This run uses the IHP SG13G2 PDK with a modified .lib file. The gates' delay, capacitance and power values were changed, so the results differ from those of the original IHP SG13G2. The other PDK files (.lef, .gds, wire RC) are unchanged.

`src/rtl/hazard_ctrl.sv`:
```
// hazard_ctrl: forwarding selects, load-use/redirect/memory-wait stall and flush control, with wait timing and saturating counters
module hazard_ctrl #(
  parameter int ADDR_WIDTH  = 5,
  parameter int NUM_SRC     = 2,
  parameter int CNT_WIDTH   = 16,
  parameter int MEM_TIMEOUT = 64
) (
  input  logic                          clk,
  input  logic                          rst,
  input  logic [NUM_SRC*ADDR_WIDTH-1:0] D_rs,
  input  logic [NUM_SRC-1:0]            D_rs_used,
  input  logic [NUM_SRC*ADDR_WIDTH-1:0] E_rs,
  input  logic [ADDR_WIDTH-1:0]         E_rd,
  input  logic                          E_RegWrite,
  input  logic                          E_is_load,
  input  logic                          E_PCSrc,
  input  logic [ADDR_WIDTH-1:0]         M_rd,
  input  logic                          M_RegWrite,
  input  logic                          M_is_load,
  input  logic [ADDR_WIDTH-1:0]         W_rd,
  input  logic                          W_RegWrite,
  input  logic                          M_mem_req,
  input  logic                          mem_ready,
  input  logic                          clear_counters,
  output logic [2*NUM_SRC-1:0]          fwd_sel,
  output logic                          F_stall,
  output logic                          D_stall,
  output logic                          E_stall,
  output logic                          M_stall,
  output logic                          D_flush,
  output logic                          E_flush,
  output logic                          W_bubble,
  output logic [CNT_WIDTH-1:0]          stall_cycles,
  output logic [CNT_WIDTH-1:0]          flush_events,
  output logic [CNT_WIDTH-1:0]          wait_cycles,
  output logic                          mem_timeout
);
  typedef enum logic {S_RUN, S_WAIT} state_t;
  state_t state, state_nx;
  logic [CNT_WIDTH-1:0] wait_cnt;
  logic [NUM_SRC-1:0] lu_hit;
  logic [2*NUM_SRC-1:0] fwd_raw;
  logic lu, mw;
  genvar i;
  generate
    for (i = 0; i < NUM_SRC; i++) begin : g_src
      logic [ADDR_WIDTH-1:0] ers;
      assign ers = E_rs[i*ADDR_WIDTH +: ADDR_WIDTH];
      assign lu_hit[i] = D_rs_used[i] && E_rd != '0 && D_rs[i*ADDR_WIDTH +: ADDR_WIDTH] == E_rd;
      assign fwd_raw[2*i +: 2] = (M_RegWrite && !M_is_load && M_rd != '0 && M_rd == ers) ? 2'b01 :
                                 (W_RegWrite && W_rd != '0 && W_rd == ers) ? 2'b10 : 2'b00;
    end
  endgenerate
  assign lu = E_is_load && E_RegWrite && |lu_hit;
  assign mw = M_mem_req && !mem_ready;
  always_ff @(posedge clk)
    if (!rst) state <= S_RUN;
    else state <= state_nx;
  always_comb
    state_nx = state == S_RUN ? (mw ? S_WAIT : S_RUN) : ((mem_ready || !M_mem_req) ? S_RUN : S_WAIT);
  // Memory wait dominates; a redirect cancels the load-use hold since D is being flushed anyway.
  always_comb begin
    fwd_sel  = rst ? fwd_raw : '0;
    F_stall  = rst && (mw || (lu && !E_PCSrc));
    D_stall  = F_stall;
    E_stall  = rst && mw;
    M_stall  = E_stall;
    W_bubble = E_stall;
    D_flush  = !rst || (!mw && E_PCSrc);
    E_flush  = !rst || (!mw && (E_PCSrc || lu));
  end
  always_ff @(posedge clk)
    if (!rst || state_nx == S_RUN) wait_cnt <= '0;
    else if (state == S_WAIT && wait_cnt != '1) wait_cnt <= wait_cnt + 1'b1;
  always_ff @(posedge clk)
    if (!rst || clear_counters) begin
      stall_cycles <= '0;
      flush_events <= '0;
      wait_cycles  <= '0;
      mem_timeout  <= 1'b0;
    end else begin
      if (F_stall && stall_cycles != '1) stall_cycles <= stall_cycles + 1'b1;
      if (E_PCSrc && !mw && flush_events != '1) flush_events <= flush_events + 1'b1;
      if (mw && wait_cycles != '1) wait_cycles <= wait_cycles + 1'b1;
      if (state == S_WAIT && wait_cnt == CNT_WIDTH'(MEM_TIMEOUT - 1)) mem_timeout <= 1'b1;
    end
endmodule

```
`config.mk`:
```
export PLATFORM = ihp-sg13g2
export DESIGN_NAME = hazard_ctrl
export DESIGN_NICKNAME = d
export VERILOG_FILES = /design/src/rtl/hazard_ctrl.sv
export SDC_FILE = /design/constraint.sdc
export NUM_CORES = 1
export LEC_CHECK = 0
export ABC_AREA = 1
export BUFFER_PORTS_ARGS = -buffer_cell sg13g2_buf_2
export CAP_MARGIN = 25
export CORE_AREA = 20 20 153 156
export DETAILED_ROUTE_END_ITERATION = 7
export DIE_AREA = 0 0 173 176
export GPL_ROUTABILITY_DRIVEN = 0
export GPL_TIMING_DRIVEN = 0
export LIB_FILES = /design/modified/sg13g2_stdcell_typ_1p20V_25C.lib
export PLACE_DENSITY = 0.7
export SETUP_SLACK_MARGIN = 0.5
export SLEW_MARGIN = 30
export SYNTH_ARGS = -nofsm -noshare
export SYNTH_HDL_FRONTEND = slang
export SYNTH_SLANG_ARGS = --single-unit
export TNS_END_PERCENT = 50
```
`constraint.sdc`:
```
create_clock -name clk -period 1.6 [get_ports clk]
set_clock_uncertainty 0.05 [all_clocks]
set_input_delay 0.16 -clock clk [delete_from_list [all_inputs] [get_ports clk]]
set_output_delay 0.16 -clock clk [all_outputs]
set_load 0.005 [all_outputs]
```
`ihp-sg13g2_excerpts/config.mk`:
```
# Some lines of ihp-sg13g2/config.mk
# The design's config.mk overrides what is set with ?=.
export DONT_USE_CELLS += \
sg13g2_lgcp_1 \
sg13g2_sighold \
sg13g2_slgcp_1 \
sg13g2_dfrbp_2
export CORE_MARGIN ?= 17.5
export PLACE_DENSITY ?= 0.65
export MIN_ROUTING_LAYER    ?= Metal2
export MAX_ROUTING_LAYER    ?= Metal5
```
`ihp-sg13g2_excerpts/tech.lef`:
```
# Some lines of ihp-sg13g2/lef/sg13g2_tech.lef
LAYER Metal1
  TYPE ROUTING ;
  DIRECTION HORIZONTAL ;
  PITCH 0.42 ;
  WIDTH 0.16 ;
END Metal1
LAYER Metal2
  TYPE ROUTING ;
  DIRECTION VERTICAL ;
  PITCH 0.48 ;
  WIDTH 0.20 ;
END Metal2
LAYER Metal3
  TYPE ROUTING ;
  DIRECTION HORIZONTAL ;
  PITCH 0.42 ;
  WIDTH 0.20 ;
END Metal3
LAYER Metal4
  TYPE ROUTING ;
  DIRECTION VERTICAL ;
  PITCH 0.48 ;
  WIDTH 0.20 ;
END Metal4
LAYER Metal5
  TYPE ROUTING ;
  DIRECTION HORIZONTAL ;
  PITCH 0.42 ;
  WIDTH 0.20 ;
END Metal5
# Some lines of ihp-sg13g2/lef/sg13g2_stdcell.lef
SITE CoreSite
  CLASS CORE ;
  SIZE 0.48 BY 3.78 ;
END CoreSite
```
`ihp-sg13g2_excerpts/setRC.tcl`:
```
# Some lines of ihp-sg13g2/setRC.tcl
# Resistance in kohm and capacitance in pF, per um of wire. Final timing uses extracted values instead.
set_layer_rc -layer Metal2 -resistance 2.53519E-03 -capacitance 1.69121E-04
set_layer_rc -layer Metal3 -resistance 1.54329E-03 -capacitance 1.82832E-04
set_layer_rc -layer Metal4 -resistance 6.31424E-04 -capacitance 1.66454E-04
set_layer_rc -layer Metal5 -resistance 6.84051E-04 -capacitance 8.57431E-05
set_wire_rc -signal -resistance 2.07259E-03 -capacitance 1.73072E-04
set_wire_rc -clock -resistance 2.48603E-03 -capacitance 1.44812E-04
```
`ihp-sg13g2_excerpts/modified/cells.lib`:
```
/* modified .lib (not the original values) */
/* Excerpt of the modified library that the flow read. It holds, for a selection of cell families,
   the type with the most total area after synthesis (run 1). Some cells of the worst setup path
   after layout (run 1) are included. Some of that path's arcs have their delay table, with only the
   index points near the path's slews and loads. Further tables are examples, with their first few
   index points only. Other cells, attributes and tables are omitted. */
/* /design/modified/sg13g2_stdcell_typ_1p20V_25C.lib (modified) */
library (sg13g2_stdcell_typ_1p20V_25C) {
  delay_model : table_lookup;
  capacitive_load_unit (1,pf);
  leakage_power_unit : "1pW";
  time_unit : "1ns";
  voltage_unit : "1V";
  nom_voltage : 1.2;
  power_lut_template (POWER_7x7ds1) {
    variable_1 : input_transition_time;
    variable_2 : total_output_net_capacitance;
  }
  lu_table_template (TIMING_DELAY_7x7ds1) {
    variable_1 : input_net_transition;
    variable_2 : total_output_net_capacitance;
  }
  power_lut_template (passive_POWER_7x1ds1) {
    variable_1 : input_transition_time;
  }
  cell (sg13g2_a21oi_1) {
    area : 9.072;
    cell_leakage_power : 44.646;
    pin (Y) {
      direction : "output";
      function : "!((A1*A2)+B1)";
      max_capacitance : 0.3;
      timing () {
        related_pin : "A1";
        timing_sense : negative_unate;
        timing_type : combinational;
        cell_rise (TIMING_DELAY_7x7ds1) {
          index_1 ("0.0186, 0.0966");
          index_2 ("0.001, 0.0234, 0.039");
          values ( \
            "0.0637979, 0.243036, 0.365481", \
            "0.098801, 0.28718, 0.410202" \
          );
        }
      }
    }
    pin (A1) {
      direction : "input";
      capacitance : 0.00241114;
      rise_capacitance : 0.00238874;
      fall_capacitance : 0.00243354;
    }
    pin (A2) {
      direction : "input";
      capacitance : 0.00243959;
      rise_capacitance : 0.00247666;
      fall_capacitance : 0.00240253;
    }
    pin (B1) {
      direction : "input";
      capacitance : 0.00230263;
      rise_capacitance : 0.00235904;
      fall_capacitance : 0.00224623;
    }
  }
  cell (sg13g2_and2_1) {
    area : 9.072;
    cell_leakage_power : 104.584;
    pin (X) {
      direction : "output";
      function : "(A*B)";
      max_capacitance : 0.3;
      timing () {
        related_pin : "A";
        timing_sense : positive_unate;
        timing_type : combinational;
        cell_rise (TIMING_DELAY_7x7ds1) {
          index_1 ("0.0186, 0.0966, 0.174");
          index_2 ("0.001, 0.0234, 0.039");
          values ( \
            "0.0868497, 0.176957, 0.234208", \
            "0.129018, 0.220401, 0.277552", \
            "0.15669, 0.249155, 0.306603" \
          );
        }
      }
    }
    pin (A) {
      direction : "input";
      capacitance : 0.00175437;
      rise_capacitance : 0.00175562;
      fall_capacitance : 0.00175311;
    }
    pin (B) {
      direction : "input";
      capacitance : 0.00174992;
      rise_capacitance : 0.00178675;
      fall_capacitance : 0.00171309;
    }
  }
  cell (sg13g2_buf_1) {
    area : 7.2576;
    cell_leakage_power : 46.3331;
    pin (X) {
      direction : "output";
      function : "A";
      max_capacitance : 0.3;
    }
    pin (A) {
      direction : "input";
      capacitance : 0.00160701;
      rise_capacitance : 0.00162784;
      fall_capacitance : 0.00158618;
    }
  }
  cell (sg13g2_buf_2) {
    area : 9.072;
    pin (X) {
      direction : "output";
      function : "A";
      max_capacitance : 0.6;
      timing () {
        related_pin : "A";
        timing_sense : positive_unate;
        timing_type : combinational;
        cell_fall (TIMING_DELAY_7x7ds1) {
          index_1 ("0.0186, 0.0966");
          index_2 ("0.001, 0.0468");
          values ( \
            "0.0708153, 0.142179", \
            "0.112901, 0.185773" \
          );
        }
      }
    }
    pin (A) {
      direction : "input";
      capacitance : 0.00185967;
      rise_capacitance : 0.00189073;
      fall_capacitance : 0.00182862;
    }
  }
  cell (sg13g2_dfrbpq_1) {
    area : 48.9888;
    cell_leakage_power : 290.994;
    pin (Q) {
      direction : "output";
      function : "IQ";
      max_capacitance : 0.3;
    }
    pin (CLK) {
      direction : "input";
      capacitance : 0.00232653;
      rise_capacitance : 0.00249425;
      fall_capacitance : 0.00213085;
      internal_power () {
        rise_power (passive_POWER_7x1ds1) {
          index_1 ("0.0186, 0.0966");
          values ( \
            "0.0132562, 0.0127926" \
          );
        }
      }
    }
    pin (D) {
      direction : "input";
      capacitance : 0.00119248;
      rise_capacitance : 0.00118401;
      fall_capacitance : 0.00120096;
    }
    pin (RESET_B) {
      direction : "input";
      capacitance : 0.00427279;
      rise_capacitance : 0.00428114;
      fall_capacitance : 0.00426584;
    }
    ff (IQ,IQN) {
      clear : "RESET_B'";
      clocked_on : "CLK";
      next_state : "D";
    }
  }
  cell (sg13g2_dfrbpq_2) {
    area : 50.8032;
    pin (Q) {
      direction : "output";
      function : "IQ";
      max_capacitance : 0.6;
      timing () {
        related_pin : "CLK";
        timing_sense : non_unate;
        timing_type : rising_edge;
        cell_rise (TIMING_DELAY_7x7ds1) {
          index_1 ("0.0186, 0.0966, 0.174");
          index_2 ("0.001, 0.0468, 0.078");
          values ( \
            "0.190926, 0.272739, 0.322397", \
            "0.233732, 0.315535, 0.365155", \
            "0.263015, 0.3448, 0.394373" \
          );
        }
      }
    }
    pin (CLK) {
      direction : "input";
      capacitance : 0.00233441;
      rise_capacitance : 0.00250242;
      fall_capacitance : 0.0021384;
    }
    pin (D) {
      direction : "input";
      capacitance : 0.00119556;
      rise_capacitance : 0.0011872;
      fall_capacitance : 0.00120392;
    }
    pin (RESET_B) {
      direction : "input";
      capacitance : 0.0043098;
      rise_capacitance : 0.00431851;
      fall_capacitance : 0.00430256;
    }
    ff (IQ,IQN) {
      clear : "RESET_B'";
      clocked_on : "CLK";
      next_state : "D";
    }
  }
  cell (sg13g2_inv_1) {
    area : 5.4432;
    cell_leakage_power : 42.2121;
    pin (Y) {
      direction : "output";
      function : "!(A)";
      max_capacitance : 0.3;
    }
    pin (A) {
      direction : "input";
      capacitance : 0.00217926;
      rise_capacitance : 0.00221859;
      fall_capacitance : 0.00213994;
    }
  }
  cell (sg13g2_inv_4) {
    area : 10.8864;
    pin (Y) {
      direction : "output";
      function : "!(A)";
      max_capacitance : 1.2;
      timing () {
        related_pin : "A";
        timing_sense : negative_unate;
        timing_type : combinational;
        cell_fall (TIMING_DELAY_7x7ds1) {
          index_1 ("0.0186, 0.0966, 0.174");
          index_2 ("0.001, 0.0936, 0.156");
          values ( \
            "0.0196802, 0.0872583, 0.129401", \
            "0.0386962, 0.142389, 0.188235", \
            "0.04832, 0.183469, 0.237604" \
          );
        }
      }
    }
    pin (A) {
      direction : "input";
      capacitance : 0.00852804;
      rise_capacitance : 0.00868095;
      fall_capacitance : 0.00837505;
    }
  }
  cell (sg13g2_nand2_1) {
    area : 7.2576;
    cell_leakage_power : 35.7481;
    pin (Y) {
      direction : "output";
      function : "!(A*B)";
      max_capacitance : 0.3;
    }
    pin (A) {
      direction : "input";
      capacitance : 0.00277049;
      rise_capacitance : 0.00281053;
      fall_capacitance : 0.00273045;
    }
    pin (B) {
      direction : "input";
      capacitance : 0.002859;
      rise_capacitance : 0.00297219;
      fall_capacitance : 0.00274579;
    }
  }
  cell (sg13g2_nand2_2) {
    area : 10.8864;
    pin (Y) {
      direction : "output";
      function : "!(A*B)";
      max_capacitance : 0.6;
      timing () {
        related_pin : "A";
        timing_sense : negative_unate;
        timing_type : combinational;
        cell_fall (TIMING_DELAY_7x7ds1) {
          index_1 ("0.0966, 0.174");
          index_2 ("0.001, 0.0468");
          values ( \
            "0.0564505, 0.197067", \
            "0.0701329, 0.238778" \
          );
        }
      }
    }
    pin (A) {
      direction : "input";
      capacitance : 0.00536796;
      rise_capacitance : 0.00545685;
      fall_capacitance : 0.00527907;
    }
    pin (B) {
      direction : "input";
      capacitance : 0.0054846;
      rise_capacitance : 0.00571422;
      fall_capacitance : 0.00525499;
    }
  }
  cell (sg13g2_nor3_1) {
    area : 9.072;
    cell_leakage_power : 56.0996;
    pin (Y) {
      direction : "output";
      function : "!(A+B+C)";
      max_capacitance : 0.3;
      internal_power () {
        related_pin : "C";
        rise_power (POWER_7x7ds1) {
          index_1 ("0.0186, 0.0966, 0.174");
          index_2 ("0.001, 0.0234");
          values ( \
            "0.00617598, 0.00685534", \
            "0.00589532, 0.00640931", \
            "0.00614017, 0.00629337" \
          );
        }
      }
    }
    pin (A) {
      direction : "input";
      capacitance : 0.00298087;
      rise_capacitance : 0.00294043;
      fall_capacitance : 0.0030213;
    }
    pin (B) {
      direction : "input";
      capacitance : 0.00299204;
      rise_capacitance : 0.00298252;
      fall_capacitance : 0.00300156;
    }
    pin (C) {
      direction : "input";
      capacitance : 0.00286977;
      rise_capacitance : 0.00294642;
      fall_capacitance : 0.00279313;
    }
  }
  cell (sg13g2_nor3_2) {
    area : 16.3296;
    pin (Y) {
      direction : "output";
      function : "!(A+B+C)";
      max_capacitance : 0.6;
      timing () {
        related_pin : "C";
        timing_sense : negative_unate;
        timing_type : combinational;
        cell_fall (TIMING_DELAY_7x7ds1) {
          index_1 ("0.0966, 0.174");
          index_2 ("0.001, 0.0468");
          values ( \
            "0.0360141, 0.100813", \
            "0.0451442, 0.129644" \
          );
        }
      }
    }
    pin (A) {
      direction : "input";
      capacitance : 0.00570209;
      rise_capacitance : 0.00563697;
      fall_capacitance : 0.00576722;
    }
    pin (B) {
      direction : "input";
      capacitance : 0.00569428;
      rise_capacitance : 0.00569265;
      fall_capacitance : 0.00569591;
    }
    pin (C) {
      direction : "input";
      capacitance : 0.00551613;
      rise_capacitance : 0.00568572;
      fall_capacitance : 0.00534653;
    }
  }
  cell (sg13g2_o21ai_1) {
    area : 9.072;
    cell_leakage_power : 70.9184;
    pin (Y) {
      direction : "output";
      function : "!((A1+A2)*B1)";
      max_capacitance : 0.3;
      timing () {
        related_pin : "A1";
        timing_sense : negative_unate;
        timing_type : combinational;
        cell_rise (TIMING_DELAY_7x7ds1) {
          index_1 ("0.0186, 0.0966, 0.174");
          index_2 ("0.001, 0.0234");
          values ( \
            "0.0601573, 0.201264", \
            "0.0858135, 0.230429", \
            "0.102496, 0.255389" \
          );
        }
      }
    }
    pin (A1) {
      direction : "input";
      capacitance : 0.00249495;
      rise_capacitance : 0.00256349;
      fall_capacitance : 0.0024264;
    }
    pin (A2) {
      direction : "input";
      capacitance : 0.00247204;
      rise_capacitance : 0.00261038;
      fall_capacitance : 0.00233371;
    }
    pin (B1) {
      direction : "input";
      capacitance : 0.00237513;
      rise_capacitance : 0.00244172;
      fall_capacitance : 0.00230853;
    }
  }
  cell (sg13g2_or4_1) {
    area : 14.5152;
    cell_leakage_power : 59.5723;
    pin (X) {
      direction : "output";
      function : "(A+B+C+D)";
      max_capacitance : 0.3;
      timing () {
        related_pin : "A";
        timing_sense : positive_unate;
        timing_type : combinational;
        cell_rise (TIMING_DELAY_7x7ds1) {
          index_1 ("0.0186, 0.0966");
          index_2 ("0.001, 0.0234");
          values ( \
            "0.0628215, 0.127588", \
            "0.102886, 0.16751" \
          );
        }
      }
    }
    pin (A) {
      direction : "input";
      capacitance : 0.00219967;
      rise_capacitance : 0.00221087;
      fall_capacitance : 0.00218848;
    }
    pin (B) {
      direction : "input";
      capacitance : 0.00212258;
      rise_capacitance : 0.00215241;
      fall_capacitance : 0.00209275;
    }
    pin (C) {
      direction : "input";
      capacitance : 0.00209473;
      rise_capacitance : 0.00213806;
      fall_capacitance : 0.00205141;
    }
    pin (D) {
      direction : "input";
      capacitance : 0.00202495;
      rise_capacitance : 0.00211358;
      fall_capacitance : 0.00193631;
    }
  }
  cell (sg13g2_tiehi) {
    area : 7.2576;
    cell_leakage_power : 39.4849;
    pin (L_HI) {
      direction : "output";
      function : "1";
    }
  }
  cell (sg13g2_xnor2_1) {
    area : 14.5152;
    cell_leakage_power : 151.918;
    pin (Y) {
      direction : "output";
      function : "!(A^B)";
      max_capacitance : 0.3;
      timing () {
        related_pin : "B";
        timing_sense : non_unate;
        timing_type : combinational;
        cell_rise (TIMING_DELAY_7x7ds1) {
          index_1 ("0.0186, 0.0966");
          index_2 ("0.001, 0.0234");
          values ( \
            "0.0537396, 0.205439", \
            "0.0860006, 0.246494" \
          );
        }
      }
      internal_power () {
        related_pin : "B";
        rise_power (POWER_7x7ds1) {
          index_1 ("0.0186, 0.0966");
          index_2 ("0.001, 0.0234, 0.039");
          values ( \
            "0.0104206, 0.0103773, 0.0101409", \
            "0.00997889, 0.0101854, 0.0101352" \
          );
        }
      }
    }
    pin (A) {
      direction : "input";
      capacitance : 0.00528448;
      rise_capacitance : 0.00531568;
      fall_capacitance : 0.00525328;
    }
    pin (B) {
      direction : "input";
      capacitance : 0.00478301;
      rise_capacitance : 0.00480303;
      fall_capacitance : 0.00476299;
    }
  }
}
```
Results with the modified .lib:
=== Word-level counts from Yosys, hierarchy flattened ===
Index checks and enable logic that the tools add are counted.
Widths: inputs -> output; s select.

* Word-level logic and storage cells: 71
* Flip-flop bits (word level): 66
* Output and inout bits: 60

* Bitwise operators: 1
* Mux-type cells: 8
* Add/subtract/negate cells: 4
* Equality and inequality tests: 11
* Reduce and logical (&&, ||, !) cells: 41

{| class="wikitable"
|+ Operators by type and width
! operator !! number
|-
| $add 16x1->16 const B || 4
|-
| $ne 16x16->1 const B || 4
|-
| $eq 5x5->1 || 6
|-
| $logic_and 1x1->1 || 24
|-
| $eq 16x6->1 const B || 1
|-
| $reduce_bool 5->1 || 3
|-
| $mux 2 || 4
|-
| $logic_or 1x1->1 || 7
|-
| $logic_not 1->1 || 6
|-
| $mux 4 || 1
|-
| $mux 1 || 3
|-
| $reduce_or 2->1 || 1
|-
| $not 1->1 || 1
|}

=== Longest topological paths before layout ===
Gate-level depths: netlist (run 1).

* Depth in word-level cells: 9
* Gate-level depth with buffers: 16
* Gate-level depth less buffers: 16

=== Worst setup path after synthesis (run 1) ===
Ideal clock, no wire load.

* Path kind: register to register
* Start: reg flush_events[2]
* End: reg flush_events[11]
* Required time: 1.416 ns
* Arrival time: 1.473 ns
* Library setup time: 0.134 ns
* Path slack: -0.057 ns
* Stages on the path, launching flop included: 14
* Period minus slack after synthesis: 1.657 ns
* Cells stage by stage: dfrbpq_1 > inv_1 > nor4_2 > nand2_2 > nor4_1 > nand2_2 > nor4_2 > nand2_2 > nor3_2 > nor2b_1 > buf_4 > nor2b_1 > nor2_1 > nor2b_1

* Cells in the longest elaborated chain, start to end: 2
* Elaborated cells on any way between the ends: 3

{| class="wikitable"
|+ Ends and longest elaborated chain
! what !! line !! source
|-
| start, declared || 34 || <nowiki>output logic [CNT_WIDTH-1:0] flush_events,</nowiki>
|-
| start signal, assigned || 83 || <nowiki>if (E_PCSrc && !mw && flush_events != '1) flush_events <= flush_events + 1'b1;</nowiki>
|-
| branches (longest 2 deep; another with $add 16x1->16) || n/a ||
|}

Several ways; the timed one is not identified.
A chain may end at the register's enable or synchronous reset.

=== Worst setup path in the final report (run 1) ===
* Start: reg flush_events[4]
* End: reg flush_events[6]

The elaborated chain is that of the path after synthesis.

=== Use of the excerpt's cells after synthesis (run 1) ===
{| class="wikitable"
|+ Cells by type
! cell type !! number !! total area (um2)
|-
| dfrbpq_1 || 66 || 3233.3
|-
| nor3_1 || 84 || 762.0
|-
| xnor2_1 || 34 || 493.5
|-
| inv_1 || 55 || 299.4
|-
| nor3_2 || 15 || 244.9
|-
| nand2_1 || 25 || 181.4
|-
| o21ai_1 || 16 || 145.2
|-
| nand2_2 || 13 || 141.5
|-
| buf_1 || 14 || 101.6
|-
| a21oi_1 || 5 || 45.4
|-
| or4_1 || 1 || 14.5
|-
| and2_1 || 1 || 9.1
|-
| tiehi || 1 || 7.3
|-
| types not in the excerpt (14) || 218 || 2117.3
|-
| all cells || 548 || 7796.4
|}

=== Cell delays on the worst setup path of the routed design (run 1) ===
Extracted parasitics: loads include the wires, and delays are computed at the effective capacitance, not at the whole load.

* Path kind: register to register
* Launch clock arrival: 0.3490 ns

{| class="wikitable"
|+ Arc by arc
! cell type !! arc !! edges !! wire delay to the input (ns) !! slew at the input (ns) !! fanout !! load (pF) !! arc delay (ns)
|-
| dfrbpq_2 || CLK -> Q || rise -> rise || 0.0000 || 0.0395 || 3 || 0.0210 || 0.2379
|-
| inv_4 || A -> Y || rise -> fall || 0.0005 || 0.0625 || 2 || 0.0108 || 0.0397
|-
| nor4_2 || A -> Y || fall -> rise || 0.0001 || 0.0259 || 2 || 0.0118 || 0.1481
|-
| nand2_2 || A -> Y || rise -> fall || 0.0002 || 0.1302 || 2 || 0.0120 || 0.0992
|-
| buf_1 || A -> X || fall -> fall || 0.0001 || 0.0736 || 1 || 0.0047 || 0.0986
|-
| buf_1 || A -> X || fall -> fall || 0.0001 || 0.0300 || 1 || 0.0036 || 0.0741
|-
| buf_1 || A -> X || fall -> fall || 0.0000 || 0.0251 || 1 || 0.0022 || 0.0677
|-
| buf_1 || A -> X || fall -> fall || 0.0000 || 0.0205 || 1 || 0.0029 || 0.0676
|-
| buf_1 || A -> X || fall -> fall || 0.0000 || 0.0227 || 1 || 0.0031 || 0.0691
|-
| buf_1 || A -> X || fall -> fall || 0.0000 || 0.0233 || 1 || 0.0034 || 0.0704
|-
| buf_1 || A -> X || fall -> fall || 0.0000 || 0.0244 || 1 || 0.0062 || 0.0788
|-
| buf_1 || A -> X || fall -> fall || 0.0001 || 0.0332 || 1 || 0.0061 || 0.0830
|-
| buf_2 || A -> X || fall -> fall || 0.0001 || 0.0333 || 1 || 0.0076 || 0.0891
|-
| buf_2 || A -> X || fall -> fall || 0.0001 || 0.0292 || 1 || 0.0054 || 0.0834
|-
| buf_1 || A -> X || fall -> fall || 0.0001 || 0.0256 || 1 || 0.0030 || 0.0704
|-
| buf_2 || A -> X || fall -> fall || 0.0000 || 0.0232 || 1 || 0.0097 || 0.0868
|-
| xnor2_1 || B -> Y || fall -> rise || 0.0002 || 0.0320 || 1 || 0.0078 || 0.1058
|-
| nor3_2 || C -> Y || rise -> fall || 0.0001 || 0.1129 || 1 || 0.0037 || 0.0419
|-
| nor3_1 || C -> Y || fall -> rise || 0.0000 || 0.0318 || 1 || 0.0037 || 0.0694
|}

* Arrival time: 2.0319 ns
* Required time: 1.7517 ns
* Path slack: -0.2802 ns

Results with the modified .lib:
==> impl_metrics.yaml, run 1 <==
setup_path:
  critPathMaxStageDelay_ps: 240
  crit_type: "reg2reg"
  cp_max_fo: 3
  worstSetupStartpointType: "flip-flop"
  crit_required_ps: 1750
  crit_top_cell: "buf_1"
  r2r_end: "flush_events[6]$_SDFFE_PP0P_"
  endpoint_kind: "flip-flop"
  path_cells: "inv_4 -> nor4_2 -> nand2_2 -> buf_1 -> buf_1 -> buf_1 -> buf_1 -> buf_1 -> buf_1 -> buf_1 -> buf_1 -> buf_2 -> buf_2 -> buf_1 -> buf_2 -> xnor2_1 -> nor3_2 -> nor3_1"
  r2r_cells: 18
  r2r-start: "flush_events[4]$_SDFFE_PP0P_"
  critPathSlowestCell: "dfrbpq_2"
  arrival_ps: 2030
  rrSetupSlack_ps: -280
synth:
  netlist_area_um2: 7800
  yosysWarnings: 1
  synth_cells: 548
  ys_ff_latch: 66
  synth_seq_area_share: 0.415
  synthDistinctLibCells: 27
  avgSynthCellArea_um2: 14.2
timing:
  hold_viol: 0
  fin_ws_ps: -280
  finalCritPeriodShare: 1.18
  worstMarginPinSlew_ps: 310
  tns_ps: -7250
  relSlewSlack: 0.876
  drv_fanout: 1
  rsz0062_at_grt: "yes"
  fmax_ghz: 0.532
  period_needed_ps: 1880
  slew_violations: 0
  finalSetupViolations: 61
hold_path:
  hp-start: "clear_counters"
  whs_path_depth: 4
  hold_path_class: "in2reg"
  hold-path-endpoint: "flush_events[4]$_SDFFE_PP0P_"
global_routing:
  grtUsagemetal2: 0.275
  track_usage: 0.0999
  grt_max_degree: 17
  grt_pass1_vias: 5044
  grt.busiest_layer: "Metal2"
  grt_overflow_total: 0
  use_metal4: 0.0146
  grt_pass1_wl_um: 34400
  grtUsagemetal3: 0.131
  antenna_found_initial: 0
detailed_routing:
  drt-pass1-iter-count: 5
  drt-metal2-wl_um: 13100
  wl_metal4_um: 2790
  post_drt_wl_per_cell_um: 25.7
  via_per_inst: 5.66
  dr_wl_metal3_um: 8830
  totalWireLength_um: 24700
  remaining_drc_errors: 0
  vias: 5453
  drt-initial-drc-count: 447
  detail-route-antenna-nets: 0
layout:
  drive_gt1_frac: 0.420
  fin_cells: 964
  area_growth_pct: 66.7
  regArea_um2: 3260
  n_antenna_cell: 0
  nNetsFinal: 1000
  fillCellCount: 703
  fin_util: 0.742
  multi_input_area_um2: 4660
die:
  die_y_um: 176
  row_count: 35
  design.die.area_um2: 30400
  fp.dieW_um: 173
  initial_core_util: 0.445
  ios: 108
  core-area_um2: 17500
  taps: 0
placed_design:
  dp.cells: 739
  port_buffers: 107
  hpwl_um: 13900
run_status:
  status: "finished, violations left"
  violations: "max-fanout violations, negative setup slack"
cts:
  cts_root_buf: "buf_4"
  clock_path_buffers: 2
  worstSkewPairLatency_ps: 350
  cts_sinks: 66
  cts_tree: "built"
  ctsHtreeMaxLevel: 4
  path_clk_slew_ps: 40
  cts_buffers: 17
power_and_ir_drop:
  comb_power_share: 0.092
  p_seq_frac: 0.504
  ir_drop_mv: 10.4
  p_switching_w: 0.000660
  intPower_w: 0.00472
  switching_share: 0.123
  clock_power_share: 0.403
  p_leak_nw: 243
  p_per_area_nw_per_um2: 414
flow_run:
  cap_violations: 0
Yosys cell counts:
| master | count | area (µm²) |
|---|---|---|
| inv_1 | 55 | 299 |
| and2_1 | 1 | 9.07 |
| nand2_1 | 25 | 181 |
| nand4_1 | 6 | 65.3 |
| dfrbpq_1 | 66 | 3230 |
| buf_1 | 14 | 102 |
| nor2_2 | 13 | 142 |
| nor3_2 | 15 | 245 |
| nand3b_1 | 3 | 38.1 |
| o21ai_1 | 16 | 145 |
| or4_1 | 1 | 14.5 |
| nor2b_2 | 5 | 63.5 |
| buf_8 | 4 | 94.3 |
| a22oi_1 | 2 | 21.7 |
| nor2_1 | 103 | 748 |
| xor2_1 | 21 | 305 |
| nor3_1 | 84 | 762 |
| nor4_1 | 7 | 76.2 |
| buf_4 | 2 | 29.0 |
| nand3_1 | 12 | 109 |
| nand2_2 | 13 | 142 |
| nor4_2 | 5 | 109 |
| a21oi_1 | 5 | 45.4 |
| nor2b_1 | 25 | 227 |
| xnor2_1 | 34 | 494 |
| nand2b_1 | 10 | 90.7 |
| tiehi | 1 | 7.26 |
cell type report:
class	instances	share of cell area
timing repair buffer	320	0.260
clock buffer	29	0.0436
tie	66	0.0369
inverter	55	0.0275
clock inverter	2	0.000838
sequential	66	0.251
multi-input combinational	406	0.359
buffer	20	0.0212
sequential cells by signal (all words and copies together), names as in the netlist:
register      flops
mem_timeout       1
wait_cnt         16
flush_events     16
wait_cycles      16
state             1
stall_cycles     16
power by group through the flow:
| stage | sequential, W | combinational, W | clock, W |
|---|---|---|---|
| detailed placement | 0.00274 | 0.000344 | 0 |
| finish | 0.00271 | 0.000498 | 0.00217 |
| global route | 0.00271 | 0.000524 | 0.00227 |
| global placement | 0.00274 | 0.000321 | 0 |
| floorplan | 0.00274 | 0.000201 | 0 |
| CTS | 0.00271 | 0.000418 | 0.00218 |
worst max-delay path by stage:
stage,depth (start not counted),start,end
after floorplan,15,stall_cycles[0]$_SDFFE_PP0P_,stall_cycles[2]$_SDFFE_PP0P_
after global placement,11,wait_cnt[0]$_SDFFE_PP0P_,wait_cnt[6]$_SDFFE_PP0P_
after detailed placement,12,wait_cnt[1]$_SDFFE_PP0P_,wait_cnt[4]$_SDFFE_PP0P_
after CTS,16,flush_events[0]$_SDFFE_PP0P_,flush_events[9]$_SDFFE_PP0P_
after global routing,16,flush_events[4]$_SDFFE_PP0P_,flush_events[9]$_SDFFE_PP0P_
final,18,flush_events[4]$_SDFFE_PP0P_,flush_events[6]$_SDFFE_PP0P_
layer usage:
layer,up-vias,share of wire
Metal5,-,0.0013
Metal1,2592,-
Metal2,2516,0.53
Metal4,2,0.11
Metal3,343,0.36
through the flow:
stage	area [µm²]	worst slack [ps]	total power, W	hold slack (ps)
after global placement	9380	-286	0.00307	257
after detailed placement	9510	-619	0.00309	262
after floorplan	8400	-36.3	0.00294	231
after global routing	13000	-430	0.00551	50.0
after CTS	12100	-119	0.00531	33.9
final	13000	-280	0.00538	71.6
logic make-up after synthesis:
| family | after synthesis | synth area share |
|---|---|---|
| other | 1 | 0.000931 |
| and+or+nand+nor | 328 | 0.387 |
| DFF | 66 | 0.415 |
| xor gates and xnor gates | 55 | 0.102 |
| AOI/OAI and AO/OA | 23 | 0.0272 |
| buffers and inverters | 75 | 0.0673 |
layout by cell type (no fill, tap or decap), drive strengths merged:
cell type	instances
nand2b	10
tiehi	66
dlygate4sd3	1
nand2	38
a22oi	2
nor4	12
xor2	21
inv	57
nor2	116
a21oi	5
and2	1
nor3	99
or4	1
nand4	6
nand3b	3
buf	368
nor2b	30
nand3	12
dfrbpq	66
xnor2	34
o21ai	16
critical path, delay by kind of cell, from the launching register on:
kind / cells / cell delay, ps
xor+xnor: 1 / 110
buf+inv: 13 / 980
flops: 1 / 240
simple gates: 4 / 360
timing repair:
item,CTS,global route
hold buffers,1,0
endpoints found under the hold margin,2,0
pin swaps,67,60
gates resized for setup,130,122
endpoints found under the setup margin,72,76
setup buffers,170,23
Note: power is estimated with default switching activity, not from simulation.
==> run 2, diff against run 1 <==
--- a/config.mk
+++ b/config.mk
@@ -14,7 +14,7 @@
 export GPL_ROUTABILITY_DRIVEN = 0
 export GPL_TIMING_DRIVEN = 0
 export LIB_FILES = /design/modified/sg13g2_stdcell_typ_1p20V_25C.lib
-export PLACE_DENSITY = 0.7
+export PLACE_DENSITY = 0.68
 export SETUP_SLACK_MARGIN = 0.5
 export SLEW_MARGIN = 30
 export SYNTH_ARGS = -nofsm -noshare
==> constraint.sdc (replaced) <==
create_clock -name clk -period 2.4 [get_ports clk]
set_clock_uncertainty 0.05 [all_clocks]
set_input_delay 0.24 -clock clk [delete_from_list [all_inputs] [get_ports clk]]
set_output_delay 0.24 -clock clk [all_outputs]
set_load 0.005 [all_outputs]
Results with the modified .lib:
==> run 2 against run 1 <==
Effect of this change:
- the run ends with max-fanout violations unresolved
- via count fell by 24%
- combinational power fell by 53%
- power fell by 35%
- largest power group unchanged
==> impl_metrics.yaml, run 2 (synthesized netlist as in run 1, its figures left out) <==
cts:
  cts_hold_buf: 0
  cts_tree: "built"
  ctsHtreeMaxLevel: 4
  cts_sinks: 66
  cts_buffers: 17
  worstSkewPairLatency_ps: 350
  clock_path_buffers: 2
  path_clk_slew_ps: 40
  cts_root_buf: "buf_4"
timing:
  hold_viol: 0
  drv_fanout: 1
  finalCritPeriodShare: 0.751
  relSlewSlack: 0.895
  slew_violations: 0
  fin_hold_ws_ps: 60.4
  worstMarginPinSlew_ps: 264
  fmax_ghz: 0.555
  period_needed_ps: 1800
  tns_ps: 0
  rsz0062_at_grt: "yes"
  finalSetupViolations: 0
power_and_ir_drop:
  intPower_w: 0.00312
  p_leak_nw: 315
  p_switching_w: 0.000396
  p_per_area_nw_per_um2: 339
  switching_share: 0.112
  clock_power_share: 0.420
  comb_power_share: 0.066
  ir_drop_mv: 7.21
  p_seq_frac: 0.514
setup_path:
  arrival_ps: 1970
  cp_max_fo: 8
  crit_type: "reg2reg"
  crit_start: "wait_cnt[2]$_SDFFE_PP0P_"
  r2r-start: "wait_cnt[2]$_SDFFE_PP0P_"
  crit_required_ps: 2570
  endpoint_kind: "flip-flop"
  worstSetupStartpointType: "flip-flop"
placed_design:
  hpwl_um: 13300
  port_buffers: 107
detailed_routing:
  drt-initial-drc-count: 154
  post_drt_wl_per_cell_um: 21.1
  remaining_drc_errors: 0
  via_per_inst: 5.16
  vias: 4167
  totalWireLength_um: 17000
  drt-pass1-iter-count: 4
  detail-route-antenna-nets: 0
die:
  initial_core_util: 0.445
  taps: 0
  die_y_um: 176
  row_count: 35
  design.die.area_um2: 30400
  ios: 108
  core-area_um2: 17500
  fp.dieW_um: 173
run_status:
  violations: "max-fanout violations"
  status: "finished, violations left"
layout:
  final_common_cell: "buf_2"
  area_growth_pct: 33.3
  nNetsFinal: 844
  fillCellCount: 1000
  n_antenna_cell: 0
  drive_gt1_frac: 0.281
  final_cell_mix: "buf_2 (111), nor2_1 (102), nor3_1 (84), tiehi (66), buf_1 (59)"
global_routing:
  track_usage: 0.0754
  grt_pass1_vias: 4213
  grt_overflow_total: 0
  grt_max_degree: 17
  antenna_found_initial: 0
  grt_pass1_wl_um: 26500
flow_run:
  cap_violations: 0
hold_path:
  hold_path_class: "in2reg"
  hp-start: "clear_counters"
-- run 2: repair_timing --
| item | CTS | global route |
|---|---|---|
| hold endpoints to repair | 0 | 0 |
| endpoints found under the setup margin | 45 | 52 |
| cloned | 0 | 0 |
| pin swaps | 7 | 13 |
| setup buffers | 11 | 27 |
| resized for setup | 13 | 29 |
-- run 2: path summary, 6_finish.rpt --
| path | endpoint | slack (ps) | cells past startpoint |
|---|---|---|---|
| min reg2reg | stall_cycles[4]$_SDFFE_PP0P_ | 270 | 2 |
| max | wait_cnt[8]$_SDFFE_PP0P_ | 600 | 11 |
| max reg2reg | wait_cnt[8]$_SDFFE_PP0P_ | 600 | 11 |
| min | flush_events[14]$_SDFFE_PP0P_ | 60 | 4 |
-- run 2: worst max-delay path, cell delays in order (launching register included) --
cell and delay [ps]:
dfrbpq_1 240, inv_1 80, nor4_2 150, nand3_1 160
nor4_2 140, nand3_1 150, nor4_2 170, nor2_2 100
buf_4 110, buf_2 140, nor3_1 130, nor3_2 50
-- run 2: final cells by class --
cell class / count / area (µm²) / area share
Inverter: 55 / 305 / 0.0293
Clock buffer: 31 / 595 / 0.0573
Sequential cell: 66 / 3250 / 0.313
Buffer: 20 / 227 / 0.0218
Multi-Input combinational cell: 406 / 4070 / 0.392
Timing Repair Buffer: 164 / 1470 / 0.141
Tie cell: 66 / 479 / 0.0461
-- run 2: stage by stage --
step | instances | cell area [µm²] | power (W) | setup slack (ps) | utilization
final | 808 | 10400 | 0.00352 | 598 | 0.593
after global routing | 808 | 10400 | 0.00361 | 459 | 0.593
after CTS | 781 | 10100 | 0.00353 | 387 | 0.576
after detailed placement | 739 | 9380 | 0.00205 | 154 | 0.535
after floorplan | 613 | 8270 | 0.00195 | 743 | -
after global placement | 720 | 9240 | 0.00204 | 409 | 0.527
-- run 2: power groups by stage --
stage	combinational (W)	clock, W	sequential [W]
floorplan	0.000128	0	0.00183
global placement	0.000209	0	0.00183
detailed placement	0.000223	0	0.00183
CTS	0.000226	0.00150	0.00181
global route	0.000253	0.00155	0.00181
finish	0.000234	0.00148	0.00181
-- run 2: routing by layer --
layer / up-vias / wire length [µm] / global-route usage
Metal2: 1818 / 8900 / 0.183
Metal5: - / 0 / 0
Metal3: 74 / 7860 / 0.126
Metal4: 0 / 258 / 0
Metal1: 2275 / - / -
==> run 3, diff against run 2 <==
--- a/config.mk
+++ b/config.mk
@@ -5,12 +5,12 @@
 export SDC_FILE = /design/constraint.sdc
 export NUM_CORES = 1
 export LEC_CHECK = 0
-export ABC_AREA = 1
+export ABC_AREA = 0
 export BUFFER_PORTS_ARGS = -buffer_cell sg13g2_buf_2
 export CAP_MARGIN = 25
-export CORE_AREA = 20 20 153 156
+export CORE_AREA = 20 20 147 150
 export DETAILED_ROUTE_END_ITERATION = 7
-export DIE_AREA = 0 0 173 176
+export DIE_AREA = 0 0 167 170
 export GPL_ROUTABILITY_DRIVEN = 0
 export GPL_TIMING_DRIVEN = 0
 export LIB_FILES = /design/modified/sg13g2_stdcell_typ_1p20V_25C.lib
==> constraint.sdc (replaced) <==
create_clock -name clk -period 1.8 [get_ports clk]
set_clock_uncertainty 0.05 [all_clocks]
set_input_delay 0.18 -clock clk [delete_from_list [all_inputs] [get_ports clk]]
set_output_delay 0.18 -clock clk [all_outputs]
set_load 0.005 [all_outputs]
Results with the modified .lib:
==> run 3 against run 2 <==
Effect of this change:
- the run still ends with max-fanout violations unresolved
- final cell count is 9.0% lower
- power rose by 32%
- non-clock buffer count rose by 43
- sequential share of layout area down 0.28 points
- utilization rose by 7.3 points
- flip-flop and latch count is the same
- count of clock-buffer cells in the layout did not move
- combinational power increased by 20%
- global-route usage grew 0.29 points
- die area shrank 6.8%
- register-to-register slack lost 360 ps
- area after synthesis down 9.2%
- critical endpoint is now F_stall
- largest cell class unchanged
==> impl_metrics.yaml, run 3 <==
synth:
  yosysWarnings: 1
  synthTopCellsByCount: "dfrbpq_1 (66), nor2_1 (56), xor2_1 (39), nand3_1 (32), inv_1 (28)"
  ys.flop_type: "dfrbpq_1"
  synth_seq_area_share: 0.457
  netlist.area_leader.share: 0.457
  netlist_area_um2: 7080
  ys_ff_latch: 66
  avgSynthCellArea_um2: 15.9
  synthDistinctLibCells: 32
  yosysMostFrequentCell: "dfrbpq_1"
  synth_area_leaders: "dfrbpq_1 (46%), xor2_1 (8.0%), nor2_1 (5.7%)"
  yosys.area.top_type: "dfrbpq_1"
  synth_cells: 446
timing:
  worstMarginPinSlew_ps: 275
  fin_hold_ws_ps: 60.9
  rsz0062_at_grt: "yes"
  relSlewSlack: 0.890
  finalSetupViolations: 0
  period_needed_ps: 1560
  slew_violations: 0
  drv_fanout: 1
  finalCritPeriodShare: 0.867
  hold_viol: 0
  fmax_ghz: 0.641
die:
  die_y_um: 170
  core-area_um2: 15800
  row_count: 33
  initial_core_util: 0.448
  design.die.area_um2: 28400
  taps: 0
  fp.dieW_um: 167
  ios: 108
hold_path:
  hold_path_class: "in2reg"
  whs_path_depth: 4
power_and_ir_drop:
  power.total_w: 0.00463
  p_per_area_nw_per_um2: 440
  ir_drop_mv: 5.25
  p_leak_nw: 250
setup_path:
  worstSetupStartpointType: "input pin"
  critPathSlowestCell: "xor2_1"
  r2r_cells: 7
  endpoint_kind: "output port"
  crit_type: "in2out"
  crit_required_ps: 1570
  critPathMaxStageDelay_ps: 150
  arrival_ps: 1330
  cp_max_fo: 3
  path_cells: "buf_8 -> xor2_1 -> nor4_2 -> a22oi_1 -> o21ai_1 -> buf_2 -> buf_8 -> and2_2 -> buf_1 -> buf_2"
detailed_routing:
  post_drt_wl_per_cell_um: 22.8
  drt-initial-drc-count: 167
  remaining_drc_errors: 0
  via_per_inst: 5.24
  detail-route-antenna-nets: 0
  totalWireLength_um: 16700
  vias: 3851
  drt-pass1-iter-count: 4
run_status:
  violations: "max-fanout violations"
  status: "finished, violations left"
cts:
  path_clk_slew_ps: 40
  cts_tree: "built"
  cts_buffers: 17
  cts_sinks: 66
  cts_root_buf: "buf_4"
  clock_path_buffers: 2
  worstSkewPairLatency_ps: 350
  ctsHtreeMaxLevel: 4
global_routing:
  track_usage: 0.0783
  antenna_found_initial: 0
  grt_max_degree: 17
  grt_overflow_total: 0
  grt_pass1_vias: 3882
  grt_pass1_wl_um: 25400
layout:
  final_cell_mix: "buf_2 (117), buf_1 (82), tiehi (66), nor2_1 (52), dfrbpq_1 (52)"
  n_antenna_cell: 0
  nNetsFinal: 771
  area_growth_pct: 48.7
  drive_gt1_frac: 0.320
  final_common_cell: "buf_2"
flow_run:
  cap_violations: 0
placed_design:
  port_buffers: 106
  hpwl_um: 12100
run 3: what timing repair did:
| item | 4_1_cts | 5_1_grt |
|---|---|---|
| hold buffers | 0 | 0 |
| gates resized for setup | 66 | 28 |
| pin swaps | 48 | 34 |
| setup buffers | 49 | 26 |
| setup endpoints to repair | 68 | 72 |
run 3: path summary, 6_finish.rpt:
check,slack [ps],from,endpoint
worst max-delay path,240,E_rd[4],F_stall
worst min-delay path,60,clear_counters,wait_cycles[14]$_SDFFE_PP0P_
worst max register to register,240,stall_cycles[2]$_SDFFE_PP0P_,stall_cycles[0]$_SDFFE_PP0P_
worst min register to register,280,wait_cycles[15]$_SDFFE_PP0P_,wait_cycles[14]$_SDFFE_PP0P_
run 3: critical path: cells and delay by family:
family                 cells  cell delay, ps
AO/OA/AOI/OAI              2             250
XOR/XNOR                   1             150
buffers and inverters      5             440
AND/OR/NAND/NOR            2             290
run 3: routing by layer:
layer | global-route usage | routed length (µm) | vias up
Metal5 | 0 | 2 | -
Metal4 | 0.000805 | 522 | 2
Metal1 | - | - | 2067
Metal3 | 0.113 | 6470 | 97
Metal2 | 0.213 | 9750 | 1685
run 3: cells by family after synthesis:
group	count (synthesis)	share of synthesized area
XOR/XNOR	66	0.135
other	1	0.00103
AND/OR/NAND/NOR	203	0.267
buffers and inverters	62	0.0664
multiplexers	2	0.00513
AO/OA/AOI/OAI	46	0.0685
flip-flops	66	0.457
run 3: through the flow:
stage / instance area [µm²] / instances / utilization / TNS [ps] / setup WS, ps
after floorplan: 7620 / 511 / - / 0 / 419
after global placement: 8580 / 617 / 0.543 / 0 / 194
after detailed placement: 8670 / 629 / 0.549 / -1470 / -226
after CTS: 10200 / 709 / 0.643 / 0 / 284
after global routing: 10500 / 735 / 0.666 / 0 / 173
final: 10500 / 735 / 0.666 / 0 / 239
run 3: power by group:
| part | internal (W) | total [W] | switching (W) |
|---|---|---|---|
| registers | 0.00239 | 0.00239 | 0.00000157 |
| clock network | 0.00159 | 0.00197 | 0.000381 |
| logic | 0.000176 | 0.000280 | 0.000104 |
run 3: cell type report:
cell class	instances	area, µm²
plain buffers	34	430
multi-input cells	317	3620
clock buffers	31	595
fillers	777	5290
inverters	28	152
tie cells	66	479
flip-flops and latches	66	3260
repair buffers	193	1990
